### config.mk
export PLATFORM = ihp-sg13g2
export DESIGN_NAME = pwm_capture_flat
export DESIGN_NICKNAME = d
export VERILOG_FILES = /design/src/rtl/pwm_capture_pkg.sv /design/src/rtl/pwm_capture_if.sv /design/src/rtl/pwm_capture_sync_edge.sv /design/src/rtl/pwm_capture.sv /design/src/flat_wrapper.sv
export SDC_FILE = /design/constraint.sdc
export NUM_CORES = 1
export LEC_CHECK = 0
export BUFFER_PORTS_ARGS = -buffer_cell sg13g2_buf_2
export CORE_MARGIN = 20
export CORE_UTILIZATION = 60
export DETAILED_ROUTE_END_ITERATION = 10
export MAX_ROUTING_LAYER = Metal4
export PLACE_DENSITY = 0.9
export SYNTH_ARGS = -nofsm -noshare
export SYNTH_HDL_FRONTEND = slang
export SYNTH_SLANG_ARGS = --single-unit
### constraint.sdc
create_clock -name i_clk -period 3.2 [get_ports i_clk]
set_clock_uncertainty 0.05 [all_clocks]
set_input_delay 0.32 -clock i_clk [delete_from_list [all_inputs] [get_ports i_clk]]
set_output_delay 0.32 -clock i_clk [all_outputs]
set_load 0.005 [all_outputs]
### src/rtl/pwm_capture_pkg.sv
// Shared types and constants for the PWM capture block and its generator counterpart.
package pwm_capture_pkg;

  localparam int PWM_W       = 21;
  localparam int PWM_TIMEOUT = 4000;

  typedef enum logic [1:0] {
    IDLE = 2'd0,
    HIGH = 2'd1,
    LOW  = 2'd2
  } pwm_cap_state_t;

endpackage

### src/rtl/pwm_capture_if.sv
// Measurement result bundle: period/high-time readings plus valid/lost/level status.
interface pwm_capture_if
  import pwm_capture_pkg::*;
#(
  parameter int W = PWM_W
);

  logic [W-1:0] period_out;
  logic [W-1:0] uptime_out;
  logic         valid;
  logic         lost;
  logic         level;

  modport master (
    output period_out,
    output uptime_out,
    output valid,
    output lost,
    output level
  );

  modport slave (
    input period_out,
    input uptime_out,
    input valid,
    input lost,
    input level
  );

endinterface

### src/rtl/pwm_capture_sync_edge.sv
// Two-flop synchronizer for an asynchronous input, plus one delay flop for edge detection.
module pwm_capture_sync_edge (
  input  logic i_clk,
  input  logic i_rst,
  input  logic i_async,
  output logic o_level,
  output logic o_rise,
  output logic o_fall
);

  logic       r_s1;
  logic       r_s2;
  logic       r_s3;
  logic [1:0] r_fill;
  logic       w_armed;

  always_ff @(posedge i_clk) begin
    if (i_rst) begin
      r_s1   <= 1'b0;
      r_s2   <= 1'b0;
      r_s3   <= 1'b0;
      r_fill <= 2'd0;
    end else begin
      r_s1 <= i_async;
      r_s2 <= r_s1;
      r_s3 <= r_s2;
      if (r_fill != 2'd3) r_fill <= r_fill + 2'd1;
    end
  end

  // Edges count only once s3 holds a real sample, so a level already present
  // at reset release is not mistaken for an edge.
  assign w_armed = (r_fill == 2'd3);
  assign o_level = r_s2;
  assign o_rise  = w_armed & r_s2 & ~r_s3;
  assign o_fall  = w_armed & ~r_s2 & r_s3;

endmodule

### src/rtl/pwm_capture.sv
// PWM period/high-time meter; readings use the generator encoding (period = rise spacing - 1).
module pwm_capture
  import pwm_capture_pkg::*;
#(
  parameter int W       = PWM_W,
  parameter int TIMEOUT = PWM_TIMEOUT
) (
  input  logic          i_clk,
  input  logic          i_rst,
  input  logic          i_sig,
  pwm_capture_if.master o_cap
);

  localparam logic [W-1:0] TO_CNT = W'(TIMEOUT);

  logic           w_s2;
  logic           w_rise;
  logic           w_fall;
  logic           w_timeout;

  pwm_cap_state_t r_state,  w_state_nxt;
  logic [W-1:0]   r_cnt,    w_cnt_nxt;
  logic [W-1:0]   r_up_tmp, w_up_tmp_nxt;
  logic [W-1:0]   r_period, w_period_nxt;
  logic [W-1:0]   r_uptime, w_uptime_nxt;
  logic           r_valid,  w_valid_nxt;
  logic           r_lost,   w_lost_nxt;
  logic           r_level,  w_level_nxt;

  pwm_capture_sync_edge u_sync (
    .i_clk   (i_clk),
    .i_rst   (i_rst),
    .i_async (i_sig),
    .o_level (w_s2),
    .o_rise  (w_rise),
    .o_fall  (w_fall)
  );

  assign w_timeout = (r_cnt == TO_CNT);

  always_ff @(posedge i_clk) begin
    if (i_rst) begin
      r_state  <= IDLE;
      r_cnt    <= '0;
      r_up_tmp <= '0;
      r_period <= '0;
      r_uptime <= '0;
      r_valid  <= 1'b0;
      r_lost   <= 1'b1;
      r_level  <= 1'b0;
    end else begin
      r_state  <= w_state_nxt;
      r_cnt    <= w_cnt_nxt;
      r_up_tmp <= w_up_tmp_nxt;
      r_period <= w_period_nxt;
      r_uptime <= w_uptime_nxt;
      r_valid  <= w_valid_nxt;
      r_lost   <= w_lost_nxt;
      r_level  <= w_level_nxt;
    end
  end

  // IDLE: waiting for a reference rise | HIGH: timing high phase | LOW: timing low phase
  always_comb begin
    w_state_nxt  = r_state;
    w_cnt_nxt    = w_timeout ? r_cnt : r_cnt + W'(1);
    w_up_tmp_nxt = r_up_tmp;
    w_period_nxt = r_period;
    w_uptime_nxt = r_uptime;
    w_valid_nxt  = 1'b0;
    w_lost_nxt   = r_lost;
    w_level_nxt  = r_level;

    case (r_state)
      IDLE: begin
        if (w_rise) begin
          w_state_nxt = HIGH;
          w_cnt_nxt   = '0;
        end
      end
      HIGH, LOW: begin
        // Reaching the limit wins over a coincident edge: that cycle is too long to report.
        if (w_timeout) begin
          w_state_nxt  = IDLE;
          w_lost_nxt   = 1'b1;
          w_level_nxt  = w_s2;
          w_period_nxt = '0;
          w_uptime_nxt = '0;
        end else if (r_state == HIGH && w_fall) begin
          w_up_tmp_nxt = r_cnt + W'(1);
          w_state_nxt  = LOW;
        end else if (r_state == LOW && w_rise) begin
          w_period_nxt = r_cnt;
          w_uptime_nxt = r_up_tmp;
          w_valid_nxt  = 1'b1;
          w_lost_nxt   = 1'b0;
          w_cnt_nxt    = '0;
          w_state_nxt  = HIGH;
        end
      end
      default: w_state_nxt = IDLE;
    endcase
  end

  assign o_cap.period_out = r_period;
  assign o_cap.uptime_out = r_uptime;
  assign o_cap.valid      = r_valid;
  assign o_cap.lost       = r_lost;
  assign o_cap.level      = r_level;

endmodule

### src/flat_wrapper.sv
// flat-port wrapper written by rule: the top's interface ports become plain ports
module pwm_capture_flat import pwm_capture_pkg::*;
#(
  parameter int W       = PWM_W,
  parameter int TIMEOUT = PWM_TIMEOUT
)
  (i_clk, i_rst, i_sig, o_cap_period_out, o_cap_uptime_out, o_cap_valid, o_cap_lost, o_cap_level);
  pwm_capture_if #(.W(W)) o_cap_i ();
  input  logic i_clk;
  input  logic i_rst;
  input  logic i_sig;
  output wire logic [$bits(o_cap_i.period_out)-1:0] o_cap_period_out;
  output wire logic [$bits(o_cap_i.uptime_out)-1:0] o_cap_uptime_out;
  output wire logic [$bits(o_cap_i.valid)-1:0] o_cap_valid;
  output wire logic [$bits(o_cap_i.lost)-1:0] o_cap_lost;
  output wire logic [$bits(o_cap_i.level)-1:0] o_cap_level;
  assign o_cap_period_out = o_cap_i.period_out;
  assign o_cap_uptime_out = o_cap_i.uptime_out;
  assign o_cap_valid = o_cap_i.valid;
  assign o_cap_lost = o_cap_i.lost;
  assign o_cap_level = o_cap_i.level;
  pwm_capture #(.W(W), .TIMEOUT(TIMEOUT)) u_core (.i_clk(i_clk), .i_rst(i_rst), .i_sig(i_sig), .o_cap(o_cap_i));
endmodule
### ihp-sg13g2_excerpts/config.mk
# Excerpt of ihp-sg13g2/config.mk
# A value set with ?= is a default, which the design's own settings replace.
export DONT_USE_CELLS += \
sg13g2_lgcp_1 \
sg13g2_sighold \
sg13g2_slgcp_1 \
sg13g2_dfrbp_2
export IO_PLACER_V ?= Metal2
export IO_PLACER_H ?= Metal3
export MIN_ROUTING_LAYER    ?= Metal2
export MAX_ROUTING_LAYER    ?= Metal5
### ihp-sg13g2_excerpts/tech.lef
# Excerpt of ihp-sg13g2/lef/sg13g2_tech.lef
LAYER Metal1
  TYPE ROUTING ;
  DIRECTION HORIZONTAL ;
  PITCH 0.42 ;
  WIDTH 0.16 ;
END Metal1
LAYER Metal2
  TYPE ROUTING ;
  DIRECTION VERTICAL ;
  PITCH 0.48 ;
  WIDTH 0.20 ;
END Metal2
LAYER Metal3
  TYPE ROUTING ;
  DIRECTION HORIZONTAL ;
  PITCH 0.42 ;
  WIDTH 0.20 ;
END Metal3
LAYER Metal4
  TYPE ROUTING ;
  DIRECTION VERTICAL ;
  PITCH 0.48 ;
  WIDTH 0.20 ;
END Metal4
LAYER Metal5
  TYPE ROUTING ;
  DIRECTION HORIZONTAL ;
  PITCH 0.42 ;
  WIDTH 0.20 ;
END Metal5
# Excerpt of ihp-sg13g2/lef/sg13g2_stdcell.lef
SITE CoreSite
  CLASS CORE ;
  SIZE 0.48 BY 3.78 ;
END CoreSite
### ihp-sg13g2_excerpts/setRC.tcl
# Excerpt of ihp-sg13g2/setRC.tcl
# Resistance in kohm and capacitance in pF, per um of wire. Final timing uses extracted values instead.
set_layer_rc -layer Metal2 -resistance 2.53519E-03 -capacitance 1.69121E-04
set_layer_rc -layer Metal3 -resistance 1.54329E-03 -capacitance 1.82832E-04
set_layer_rc -layer Metal4 -resistance 6.31424E-04 -capacitance 1.66454E-04
set_layer_rc -layer Metal5 -resistance 6.84051E-04 -capacitance 8.57431E-05
set_wire_rc -signal -resistance 2.07259E-03 -capacitance 1.73072E-04
set_wire_rc -clock -resistance 2.48603E-03 -capacitance 1.44812E-04
### ihp-sg13g2_excerpts/cells.lib
/* Parts of the Liberty data used for synthesis and timing (excerpt, values as in the source). It
   holds, for a selection of cell families, the type with the most instances after synthesis of run
   1. It also covers part of the worst setup path after synthesis of run 1. Delay tables are given
   for some arcs of that path. Other cells, attributes and tables are omitted. */
/* ihp-sg13g2/lib/sg13g2_stdcell_typ_1p20V_25C.lib */
library (sg13g2_stdcell_typ_1p20V_25C) {
  delay_model : table_lookup;
  capacitive_load_unit (1,pf);
  leakage_power_unit : "1pW";
  time_unit : "1ns";
  voltage_unit : "1V";
  input_threshold_pct_fall : 50;
  input_threshold_pct_rise : 50;
  nom_temperature : 25;
  nom_voltage : 1.2;
  output_threshold_pct_fall : 50;
  output_threshold_pct_rise : 50;
  slew_lower_threshold_pct_fall : 20;
  slew_lower_threshold_pct_rise : 20;
  slew_upper_threshold_pct_fall : 80;
  slew_upper_threshold_pct_rise : 80;
  operating_conditions (sg13g2_stdcell_typ_1p20V_25C) {
    process : 1;
    temperature : 25;
    voltage : 1.2;
  }
  lu_table_template (TIMING_DELAY_7x7ds1) {
    variable_1 : input_net_transition;
    variable_2 : total_output_net_capacitance;
  }
  cell (sg13g2_buf_4) {
    area : 14.5152;
    pin (X) {
      direction : "output";
      function : "A";
      timing () {
        related_pin : "A";
        timing_sense : positive_unate;
        timing_type : combinational;
        cell_fall (TIMING_DELAY_7x7ds1) {
          index_1 ("0.0186, 0.0966, 0.174, 0.3294, 0.6408, 1.263, 2.5074");
          index_2 ("0.001, 0.0936, 0.156, 0.2592, 0.432, 0.72, 1.2");
          values ( \
            "0.0624446, 0.126646, 0.162059, 0.219971, 0.3164, 0.47678, 0.744084", \
            "0.0998451, 0.165055, 0.200625, 0.258456, 0.354944, 0.515315, 0.782426", \
            "0.124525, 0.191821, 0.227359, 0.285247, 0.381483, 0.541902, 0.809068", \
            "0.159644, 0.231784, 0.267445, 0.325087, 0.421314, 0.581694, 0.848629", \
            "0.206049, 0.287523, 0.324136, 0.381138, 0.476863, 0.636349, 0.903047", \
            "0.260422, 0.356317, 0.393672, 0.451581, 0.546171, 0.704788, 0.970741", \
            "0.316414, 0.433542, 0.476436, 0.536923, 0.632485, 0.792146, 1.05667" \
          );
        }
      }
    }
    pin (A) {
      direction : "input";
      capacitance : 0.00370215;
    }
  }
  cell (sg13g2_dfrbpq_1) {
    area : 48.9888;
    cell_leakage_power : 510.516;
    pin (Q) {
      direction : "output";
      function : "IQ";
      timing () {
        related_pin : "CLK";
        timing_sense : non_unate;
        timing_type : rising_edge;
        cell_rise (TIMING_DELAY_7x7ds1) {
          index_1 ("0.0186, 0.0966, 0.174, 0.3294, 0.6408, 1.263, 2.5074");
          index_2 ("0.001, 0.0234, 0.039, 0.0648, 0.108, 0.18, 0.3");
          values ( \
            "0.156312, 0.221556, 0.264872, 0.336742, 0.456284, 0.655461, 0.98727", \
            "0.193883, 0.259702, 0.303134, 0.374646, 0.494267, 0.693571, 1.02603", \
            "0.219552, 0.28525, 0.328671, 0.400172, 0.519756, 0.718981, 1.05283", \
            "0.258003, 0.323679, 0.367198, 0.438686, 0.558207, 0.75734, 1.0894", \
            "0.313349, 0.378983, 0.422406, 0.494019, 0.613563, 0.812697, 1.14462", \
            "0.389671, 0.455303, 0.498808, 0.570266, 0.689911, 0.889149, 1.22102", \
            "0.492522, 0.55849, 0.601935, 0.673454, 0.793027, 0.992345, 1.32417" \
          );
        }
      }
    }
    pin (CLK) {
      direction : "input";
      capacitance : 0.00276968;
    }
    pin (D) {
      direction : "input";
      capacitance : 0.00141962;
    }
    pin (RESET_B) {
      direction : "input";
      capacitance : 0.00508666;
    }
    ff (IQ,IQN) {
      clear : "RESET_B'";
      clocked_on : "CLK";
      next_state : "D";
    }
  }
  cell (sg13g2_nand2_1) {
    area : 7.2576;
    cell_leakage_power : 81.2456;
    pin (Y) {
      direction : "output";
      function : "!(A*B)";
    }
    pin (A) {
      direction : "input";
      capacitance : 0.00288593;
    }
    pin (B) {
      direction : "input";
      capacitance : 0.00297812;
    }
  }
  cell (sg13g2_nand4_1) {
    area : 10.8864;
    pin (Y) {
      direction : "output";
      function : "!(A*B*C*D)";
      timing () {
        related_pin : "C";
        timing_sense : negative_unate;
        timing_type : combinational;
        cell_fall (TIMING_DELAY_7x7ds1) {
          index_1 ("0.0186, 0.0966, 0.174, 0.3294, 0.6408, 1.263, 2.5074");
          index_2 ("0.001, 0.0234, 0.039, 0.0648, 0.108, 0.18, 0.3");
          values ( \
            "0.0791897, 0.257114, 0.379621, 0.581898, 0.920276, 1.48483, 2.42468", \
            "0.10484, 0.287102, 0.410026, 0.612881, 0.951772, 1.51633, 2.45636", \
            "0.122763, 0.31317, 0.436788, 0.639716, 0.978718, 1.5433, 2.48382", \
            "0.149237, 0.359991, 0.487556, 0.692292, 1.03187, 1.59691, 2.53813", \
            "0.184844, 0.43981, 0.57861, 0.793643, 1.13878, 1.70466, 2.64554", \
            "0.231357, 0.56474, 0.728882, 0.968928, 1.3381, 1.91894, 2.86522", \
            "0.305536, 0.750595, 0.96008, 1.24848, 1.67121, 2.30329, 3.28792" \
          );
        }
      }
    }
    pin (A) {
      direction : "input";
      capacitance : 0.00287103;
    }
    pin (B) {
      direction : "input";
      capacitance : 0.00301034;
    }
    pin (C) {
      direction : "input";
      capacitance : 0.00302907;
    }
    pin (D) {
      direction : "input";
      capacitance : 0.00299934;
    }
  }
  cell (sg13g2_nor2_1) {
    area : 7.2576;
    cell_leakage_power : 82.9235;
    pin (Y) {
      direction : "output";
      function : "!(A+B)";
    }
    pin (A) {
      direction : "input";
      capacitance : 0.00304068;
    }
    pin (B) {
      direction : "input";
      capacitance : 0.00291906;
    }
  }
}
Use of the excerpt's cells after synthesis of run 1
{"lib_cell": "dfrbpq_1", "count": 94, "area_um2": 4604.9}
{"lib_cell": "nor2_1", "count": 59, "area_um2": 428.2}
{"lib_cell": "nand2_1", "count": 43, "area_um2": 312.1}
{"lib_cell": "nand4_1", "count": 10, "area_um2": 108.9}
{"lib_cell": "buf_4", "count": 7, "area_um2": 101.6}
{"lib_cell": "other types (24)", "count": 206, "area_um2": 2098.2}
{"lib_cell": "all cells", "count": 419, "area_um2": 7653.9}

Worst setup path after synthesis of run 1, arc by arc
No wires, ideal clock.
{"block": "synth_launch", "kind": "reg-to-reg", "launch_clk_at_ns": 0.0000}
{"lib_cell": "dfrbpq_1", "pins": "CLK -> Q", "edge_in_out": "rise -> rise", "input_slew_ns": 0.0000, "output_load_pF": 0.0261, "cell_delay_ns": 0.2200}
{"lib_cell": "nand4_1", "pins": "C -> Y", "edge_in_out": "rise -> fall", "input_slew_ns": 0.1141, "output_load_pF": 0.0036, "cell_delay_ns": 0.1298}
{"lib_cell": "buf_4", "pins": "A -> X", "edge_in_out": "fall -> fall", "input_slew_ns": 0.0870, "output_load_pF": 0.0295, "cell_delay_ns": 0.1153}
{"lib_cell": "nor4_2", "pins": "B -> Y", "edge_in_out": "fall -> rise", "input_slew_ns": 0.0390, "output_load_pF": 0.0207, "cell_delay_ns": 0.2311}
{"lib_cell": "nand4_1", "pins": "C -> Y", "edge_in_out": "rise -> fall", "input_slew_ns": 0.2364, "output_load_pF": 0.0050, "cell_delay_ns": 0.1693}
{"lib_cell": "xor2_1", "pins": "B -> X", "edge_in_out": "fall -> fall", "input_slew_ns": 0.1114, "output_load_pF": 0.0058, "cell_delay_ns": 0.1298}
{"lib_cell": "a21oi_1", "pins": "A2 -> Y", "edge_in_out": "fall -> rise", "input_slew_ns": 0.0696, "output_load_pF": 0.0014, "cell_delay_ns": 0.0758}
{"block": "synth_path_end", "t_arrival_ns": 1.0712, "required_time_ns": 3.0267, "path_slack_ns": 1.9554}

==> metrics, run 1 <==
status=finished, violations left; failing checks=max-fanout violations; via count=3320; PwrDens=251.9 mW/mm²; Hold Fails Final Rpt=0; Synth top area share=60.16%; post-route cell area=0.009088 mm²; initial antenna violation count=0; sequential share of power=69.9%; synth unique cells=29; Area Overhead vs Synth=18.72%; post-synthesis sequential area ratio=60.16%; root buf cell=buf_4; Clock Sinks=94; Slew Limit Headroom=86.27%; via/cell ratio=5.704; Iter 0 DRT Violations=232; DIE WIDTH=153.0 µm; Int Power=1.981 mW; Comb power frac=1.7%; top cell types by occurrence after synthesis=dfrbpq_1, nor2_1, nand2_1, a21oi_1, a22oi_1; IO Port Bufs=47; CTS tree=built; GPL Wtd Cong=0.6118; mux contribution to synthesized area=0%; detailed-route DRC error count=0; RSZ-0062 raised after global routing=no; Setup TNS Final=0 ns; Total GRT Usage=11.06%; XOR/XNOR share of the synthesized area=3.983%; htree depth=4; yosys warns=1; IO Pins=48; DIE HEIGHT=153.0 µm; Post-CTS Hold Buffers=0; 1st-pass router iterations=4; clk buf depth=2; cell type with the highest aggregate area in the netlist=dfrbpq_1; most frequent cell after synthesis=dfrbpq_1; combinational family with the most area after synthesis=simple AND/OR/NAND/NOR gates; CTS-repair resized insts=0; diode count=0; maximum fanout along the worst path=8; WP data required=3.37 ns; post-synthesis simple-gate area fraction=21.05%; LEAKAGE=247.6 nW; first-pass GRT wire length=21390 µm; Post-CTS Setup Bufs=0; Peak VDD IR=2887 µV; Syn Area/Cell=18.27 µm²; Tap Cells=0; largest cells by area after synthesis=dfrbpq_1, nor2_1, nand2_1; Core Region=0.01231 mm²; final setup fails=0; post-DP HPWL=10590 µm; Clk pwr share=28.4%; max-fanout violation count=1; ys flop type=dfrbpq_1; die area=0.02339 mm²; post-synthesis cell area=0.007655 mm²; final-stage net count=585; Inserted Clock Buffers=17; Sw Share=13.44%; Metal2 wire length=7377 µm; Final Max Tran Viols=0; Fmax achieved=539.0 MHz; Worst Hold Class=in -> reg; largest net degree at the start of global routing=17; layout cell share with drive strength beyond 1=11.68%; crit path DAT=2.02 ns; Hold Slack=0.08950 ns; Worst setup EP type=flip-flop; post-synthesis compound-gate area fraction=10.09%; number of placement rows=29; Initial Util=62.17%; number of global-route vias before repair=3382; period utilization=57.98%; Final min period=1.855 ns; routed len/inst=22.77 µm; Psw=0.3077 mW; antenna-violating nets left=0; crit path kind=reg -> reg; GRT overflow=0; placed cell areas=0.008686 mm²; clk slew on worst S/H paths=0.04 ns; CP startpoint kind=flip-flop; wire length on Metal3=5198 µm; Slew @ Worst Pin=0.3442 ns; # Max-Cap Violations=0; number of synthesized register bits=94; worst-skew pair later-pin latency=0.33 ns; Post-Route WL=13250 µm; Mapped Cells=419; Metal4 routed WL=674 µm
## final timing paths
| kind | slack [ns] | cells past startpoint | startpoint | end |
|---|---|---|---|---|
| hold / removal | 0.09 | 2 | i_sig | u_core.u_sync.r_s1 |
| hold reg to reg | 0.21 | 1 | u_core.u_sync.r_s1 | u_core.u_sync.o_level |
| setup / recovery | 1.34 | 8 | u_core.r_cnt[17] | u_core.o_cap.uptime_out[2] |
| setup reg to reg | 1.34 | 8 | u_core.r_cnt[17] | u_core.o_cap.uptime_out[2] |
## through the flow
step	power, mW	cells	util [%]	worst slack [ns]
after floorplan	1.646	512	-	1.955
after global placement	1.652	563	70.54	1.471
after detailed placement	1.653	563	70.54	1.369
after CTS	2.303	582	73.81	1.349
after global routing	2.352	582	73.81	1.242
final	2.289	582	73.81	1.345
## registers in the layout (all words and copies together), names as in the netlist
name                     flops
u_core.o_cap.period_out     21
u_core.r_state               2
u_core.u_sync.r_s3           1
u_core.o_cap.valid           1
u_core.r_up_tmp             21
u_core.u_sync.r_fill         2
u_core.r_cnt                21
u_core.u_sync.o_level        1
u_core.o_cap.uptime_out     21
u_core.o_cap.lost            1
u_core.u_sync.r_s1           1
u_core.o_cap.level           1
## cells by family (layout without fill, tap and decap cells)
group,Yosys count,count (layout)
AND/OR/NAND/NOR,188,188
flip-flops,94,94
AO/OA/AOI/OAI,78,78
buffers and inverters,37,107
XOR/XNOR,21,21
other,1,94
## power groups by stage
stage	clock network [mW]	logic (mW)	registers [mW]
2_1_floorplan	0	0.0318	1.61
3_3_place_gp	0	0.0363	1.62
3_5_place_dp	0	0.0371	1.62
4_1_cts	0.667	0.0372	1.60
6_report	0.650	0.0399	1.60
5_1_grt	0.708	0.0460	1.60
## area by class of cell
class                           instances  area, µm²
Timing Repair Buffer                   80      665.9
Inverter                                8      43.55
Sequential cell                        94       4605
Multi-Input combinational cell        287       2689
Clock buffer                           17      391.9
Tie cell                               94      682.2
Fill cell                             545       3224
Clock inverter                          2      10.89
## metal layers
layer | track usage (%) | vias up | part of all wire [%]
Metal5 | - | - | 0
Metal3 | 11.20 | 99 | 39
Metal1 | - | 1758 | -
Metal4 | 0 | 0 | 5.1
Metal2 | 21.93 | 1463 | 56
## worst max-delay path: stages (launching register included)
cell and delay (ns):
dfrbpq_1 0.23, nor4_1 0.33, and3_1 0.23, a22oi_1 0.19
buf_1 0.20, buf_1 0.18, buf_1 0.17, a22oi_1 0.12
nor2_1 0.05
## layout by cell type (no fill, tap or decap), types with 16 or more instances in the layout
cell type	count
buf_2	47
buf_1	33
and2_1	20
nor3_1	21
nor2_1	59
tiehi	94
a22oi_1	27
nand2_1	43
dfrbpq_1	94
buf_8	16
o21ai_1	19
a21oi_1	29
No activity file was read; power rests on OpenSTA's default activity.
==> run 2, diff against run 1 <==
--- a/config.mk
+++ b/config.mk
@@ -7,10 +7,10 @@
 export LEC_CHECK = 0
 export BUFFER_PORTS_ARGS = -buffer_cell sg13g2_buf_2
 export CORE_MARGIN = 20
-export CORE_UTILIZATION = 60
+export CORE_UTILIZATION = 58
 export DETAILED_ROUTE_END_ITERATION = 10
 export MAX_ROUTING_LAYER = Metal4
-export PLACE_DENSITY = 0.9
+export PLACE_DENSITY = 0.88
 export SYNTH_ARGS = -nofsm -noshare
 export SYNTH_HDL_FRONTEND = slang
 export SYNTH_SLANG_ARGS = --single-unit
==> constraint.sdc (replaced) <==
create_clock -name i_clk -period 1.75 [get_ports i_clk]
set_clock_uncertainty 0.05 [all_clocks]
set_input_delay 0.175 -clock i_clk [delete_from_list [all_inputs] [get_ports i_clk]]
set_output_delay 0.175 -clock i_clk [all_outputs]
set_load 0.005 [all_outputs]
==> metrics, run 2 (synthesized netlist as in run 1, its figures left out) <==
GRT overflow=0; final-stage net count=590; clk buf depth=2; LEAKAGE=257.0 nW; Slew @ Worst Pin=0.3800 ns; post-DP HPWL=10410 µm; Iter 0 DRT Violations=160; CP startpoint kind=flip-flop; CTS-repair resized insts=0; status=finished, violations left; RSZ-0062 raised after global routing=no; diode count=0; root buf cell=buf_4; Setup TNS Final=0 ns; largest net degree at the start of global routing=17; clk slew on worst S/H paths=0.04 ns; Clock Sinks=94; Final Max Tran Viols=0; Total GRT Usage=10.95%; Area Overhead vs Synth=19.44%; Worst setup EP type=flip-flop; crit path from=u_core.r_cnt[2]; first-pass GRT wire length=21380 µm; # Max-Cap Violations=0; final setup fails=0; IO Port Bufs=47; Worst Hold Class=reg -> reg; CTS tree=built; launching point of the worst reg2reg path=u_core.r_cnt[2]; number of placement rows=29; Psw=0.5725 mW; period utilization=90.91%; 1st-pass router iterations=4; DIE WIDTH=154.9 µm; GPL Wtd Cong=0.6040; crit path DAT=1.76 ns; hold_sp=u_core.u_sync.r_s1; Slew Limit Headroom=84.85%; dpl ws=0.2242 ns; Comb power frac=1.8%; Int Power=3.626 mW; most frequent cells in the layout=dfrbpq_1, tiehi, nor2_1, buf_2, nand2_1; Sw Share=13.64%; layout cell share with drive strength beyond 1=11.58%; Final min period=1.591 ns; detailed-route DRC error count=0; Tap Cells=0; final core occ=72.70%; Initial Util=60.87%; Inserted Clock Buffers=17; number of global-route vias before repair=3407; WP data required=1.92 ns; failing checks=max-fanout violations; die area=0.02399 mm²; worst-skew pair later-pin latency=0.34 ns; Hold Fails Final Rpt=0; Post-Route WL=13420 µm; routed len/inst=22.86 µm; maximum fanout along the worst path=8; IO Pins=48; crit path kind=reg -> reg; Clk pwr share=28.5%; via/cell ratio=5.624; initial antenna violation count=0; antenna-violating nets left=0; sequential share of power=69.7%; Fmax achieved=628.6 MHz; via count=3301; Peak VDD IR=5799 µV; DIE HEIGHT=154.9 µm; htree depth=4; max-fanout violation count=1; PwrDens=459.3 mW/mm²; Core Region=0.01258 mm²; post-route worst setup slack=0.1591 ns
run 2: cell count changes in the layout (fill, tap and decap cells not counted):
cell,change
dlygate4sd3_1,+2
buf_1,+3
run 2: metal layers:
metal	GRT usage [%]	vias to the layer above	routed length, µm
Metal4	0.5973	0	561
Metal3	11.17	86	5264
Metal1	-	1762	-
Metal5	-	-	0
Metal2	21.00	1453	7591
run 2: repair_timing:
item                                   CTS  global route
setup buffers                            0             0
hold buffers                             2             0
setup endpoints to repair                0             0
endpoints found under the hold margin    3             0
run 2: worst max-delay path, cell delays in order (launching register included):
cell      delay (ns)
dfrbpq_1        0.25
nor4_2          0.21
and4_1          0.30
a22oi_1         0.10
buf_1           0.20
buf_1           0.16
a22oi_1         0.12
nor2_1          0.07
run 2: path summary, 6_finish.rpt:
kind                                 to  slack [ns]  depth (start not counted)
max          u_core.o_cap.uptime_out[4]        0.16                          7
min               u_core.u_sync.o_level        0.21                          1
max reg2reg  u_core.o_cap.uptime_out[4]        0.16                          7
min reg2reg       u_core.u_sync.o_level        0.21                          1
run 2: layout make-up:
type | count | area (µm²)
tie cells | 94 | 682.2
clock inverters | 2 | 10.89
flip-flops and latches | 94 | 4605
inverters | 8 | 43.55
fillers | 582 | 3433
multi-input cells | 287 | 2689
repair buffers | 85 | 720.3
clock buffers | 17 | 391.9
run 2: per-stage QoR:
stage	instances	hold WS [ns]	instance area, µm²	power [mW]
4_1_cts	587	0.2128	9143	4.217
2_1_floorplan	512	0.1964	8330	3.011
5_1_grt	587	0.2284	9143	4.309
3_3_place_gp	566	0.2012	8707	3.021
6_report	587	0.2114	9143	4.199
3_5_place_dp	566	0.2018	8707	3.025
run 2: power groups by stage:
stage	Clock (mW)	Sequential, mW	Combinational (mW)
2_1_floorplan	0	2.95	0.0581
3_3_place_gp	0	2.96	0.0661
3_5_place_dp	0	2.96	0.0681
4_1_cts	1.22	2.92	0.0712
5_1_grt	1.30	2.92	0.0862
6_report	1.20	2.93	0.0758
==> run 3, diff against run 2 <==
--- a/config.mk
+++ b/config.mk
@@ -5,7 +5,7 @@
 export SDC_FILE = /design/constraint.sdc
 export NUM_CORES = 1
 export LEC_CHECK = 0
-export BUFFER_PORTS_ARGS = -buffer_cell sg13g2_buf_2
+export BUFFER_PORTS_ARGS = -buffer_cell sg13g2_buf_1
 export CORE_MARGIN = 20
 export CORE_UTILIZATION = 58
 export DETAILED_ROUTE_END_ITERATION = 10
==> constraint.sdc (replaced) <==
create_clock -name i_clk -period 1.75 [get_ports i_clk]
set_clock_uncertainty 0.05 [all_clocks]
set_input_delay 0.0875 -clock i_clk [delete_from_list [all_inputs] [get_ports i_clk]]
set_output_delay 0.0875 -clock i_clk [all_outputs]
set_load 0.005 [all_outputs]
==> metrics, run 3 (synthesized netlist as in run 1, its figures left out) <==
Peak VDD IR=4919 µV; Area Overhead vs Synth=18.30%; post-DP HPWL=10630 µm; 1st-pass router iterations=4; clk buf depth=2; R2R setup slack=0.11 ns; slowest stage cell, crit path=nor4_1; PwrDens=462.8 mW/mm²; Final min period=1.639 ns; CP startpoint kind=flip-flop; detailed-route DRC error count=0; RSZ-0062 raised after global routing=no; Non-Filler Instances=585; DIE HEIGHT=154.9 µm; root buf cell=buf_4; Clock Sinks=94; Placed Cells=565; Setup TNS Final=0 ns; Critical Path, Cell by Cell=nor4_1 -> and2_1 -> a21oi_2 -> buf_1 -> buf_1 -> o21ai_1 -> a21oi_1; most frequent cells in the layout=dfrbpq_1, tiehi, buf_1, nor2_1, nand2_1; Worst setup EP type=flip-flop; DIE WIDTH=154.9 µm; Hold EP=u_core.r_cnt[14]; Iter 0 DRT Violations=227; final core occ=72.01%; Total GRT Usage=11.09%; worst-skew pair later-pin latency=0.33 ns; Fmax achieved=610.0 MHz; diode count=0; failing checks=max-fanout violations; IO Port Bufs=47; Metal4 routed WL=795 µm; die area=0.02399 mm²; final-stage net count=588; via/cell ratio=5.668; first-pass GRT wire length=21860 µm; maximum fanout along the worst path=8; Total Power=4.191 mW; Worst Hold Class=in -> reg; antenna-violating nets left=0; GRT overflow=0; final setup fails=0; Inserted Clock Buffers=17; cells on worst reg2reg path=7; Hold Fails Final Rpt=0; number of global-route vias before repair=3391; initial antenna violation count=0; CTS-repair resized insts=0; Tap Cells=0; launching point of the worst reg2reg path=u_core.r_cnt[12]; IO Pins=48; Slew Limit Headroom=83.97%; via count=3316; Crit path top cell by count=buf_1; crit path DAT=1.80 ns; Core Region=0.01258 mm²; crit path kind=reg -> reg; Final Max Tran Viols=0; routed len/inst=23.06 µm; LEAKAGE=263.3 nW; hold_sp=i_rst; WP data required=1.91 ns; max-fanout violation count=1; largest net degree at the start of global routing=17; post-route worst setup slack=0.1108 ns; Metal2 wire length=7414 µm; slowest stage delay, CP=0.34 ns; number of placement rows=29; Post-Route WL=13490 µm; # Max-Cap Violations=0; worst hold path depth=3; clk slew on worst S/H paths=0.03 ns; layout cell share with drive strength beyond 1=4.615%; wire length on Metal3=5279 µm; CTS tree=built; htree depth=4; fill count=573; Slew @ Worst Pin=0.4020 ns; Initial Util=60.87%; period utilization=93.67%; GPL Wtd Cong=0.6082; status=finished, violations left; RR Endpoint=u_core.r_up_tmp[16]; dpl ws=0.1644 ns
[run 3: cell count changes in the layout (fill, tap and decap cells not counted), sizes merged]
cell / delta
dlygate4sd3: -1
buf: -1
[run 3: worst max path at each step]
stage                                             to             start
after CTS                        u_core.r_up_tmp[16]  u_core.r_cnt[12]
after global placement           u_core.r_up_tmp[16]  u_core.r_cnt[12]
final                            u_core.r_up_tmp[16]  u_core.r_cnt[12]
after floorplan                  u_core.r_up_tmp[20]   u_core.r_cnt[2]
after global routing      u_core.o_cap.period_out[5]  u_core.r_cnt[17]
after detailed placement         u_core.r_up_tmp[16]  u_core.r_cnt[12]
[run 3: where the power goes]
part / internal, mW / switching (mW)
sequential: 2.91 / 0.0108
clock: 0.692 / 0.498
combinational: 0.0173 / 0.0571
total: 3.62 / 0.566
[run 3: metal layers]
metal,part of all wire [%],vias to the layer above,GRT usage (%)
Metal3,39,112,11.13
Metal2,55,1450,22.06
Metal4,5.9,0,0.07707
Metal5,0,-,-
Metal1,-,1754,-
[run 3: final cells by class]
cell class              count  area [µm²]  area share (%)
multi-input cells         287        2689           29.69
clock buffers              17       391.9           4.328
repair buffers             83       633.2           6.993
clock inverters             2       10.89          0.1202
tie cells                  94       682.2           7.534
inverters                   8       43.55          0.4809
flip-flops and latches     94        4605           50.85
[run 3: repair_timing]
item	4_1_cts	5_1_grt
hold buffers	1	0
endpoints found under the hold margin	1	0
setup buffers	0	0
[run 3: per-stage QoR]
step | area [µm²] | hold slack (ns)
floorplan | 8330 | 0.1276
global placement | 8637 | 0.1893
detailed placement | 8637 | 0.1926
CTS | 9056 | 0.05540
global route | 9056 | 0.05830
finish | 9056 | 0.06130
[run 3: critical path, delay by kind of cell, from the launching register on]
family	cells	cell delay, ns
and+or+nand+nor	2	0.57
DFF	1	0.25
buffers and inverters	2	0.32
AOI/OAI and AO/OA	3	0.33
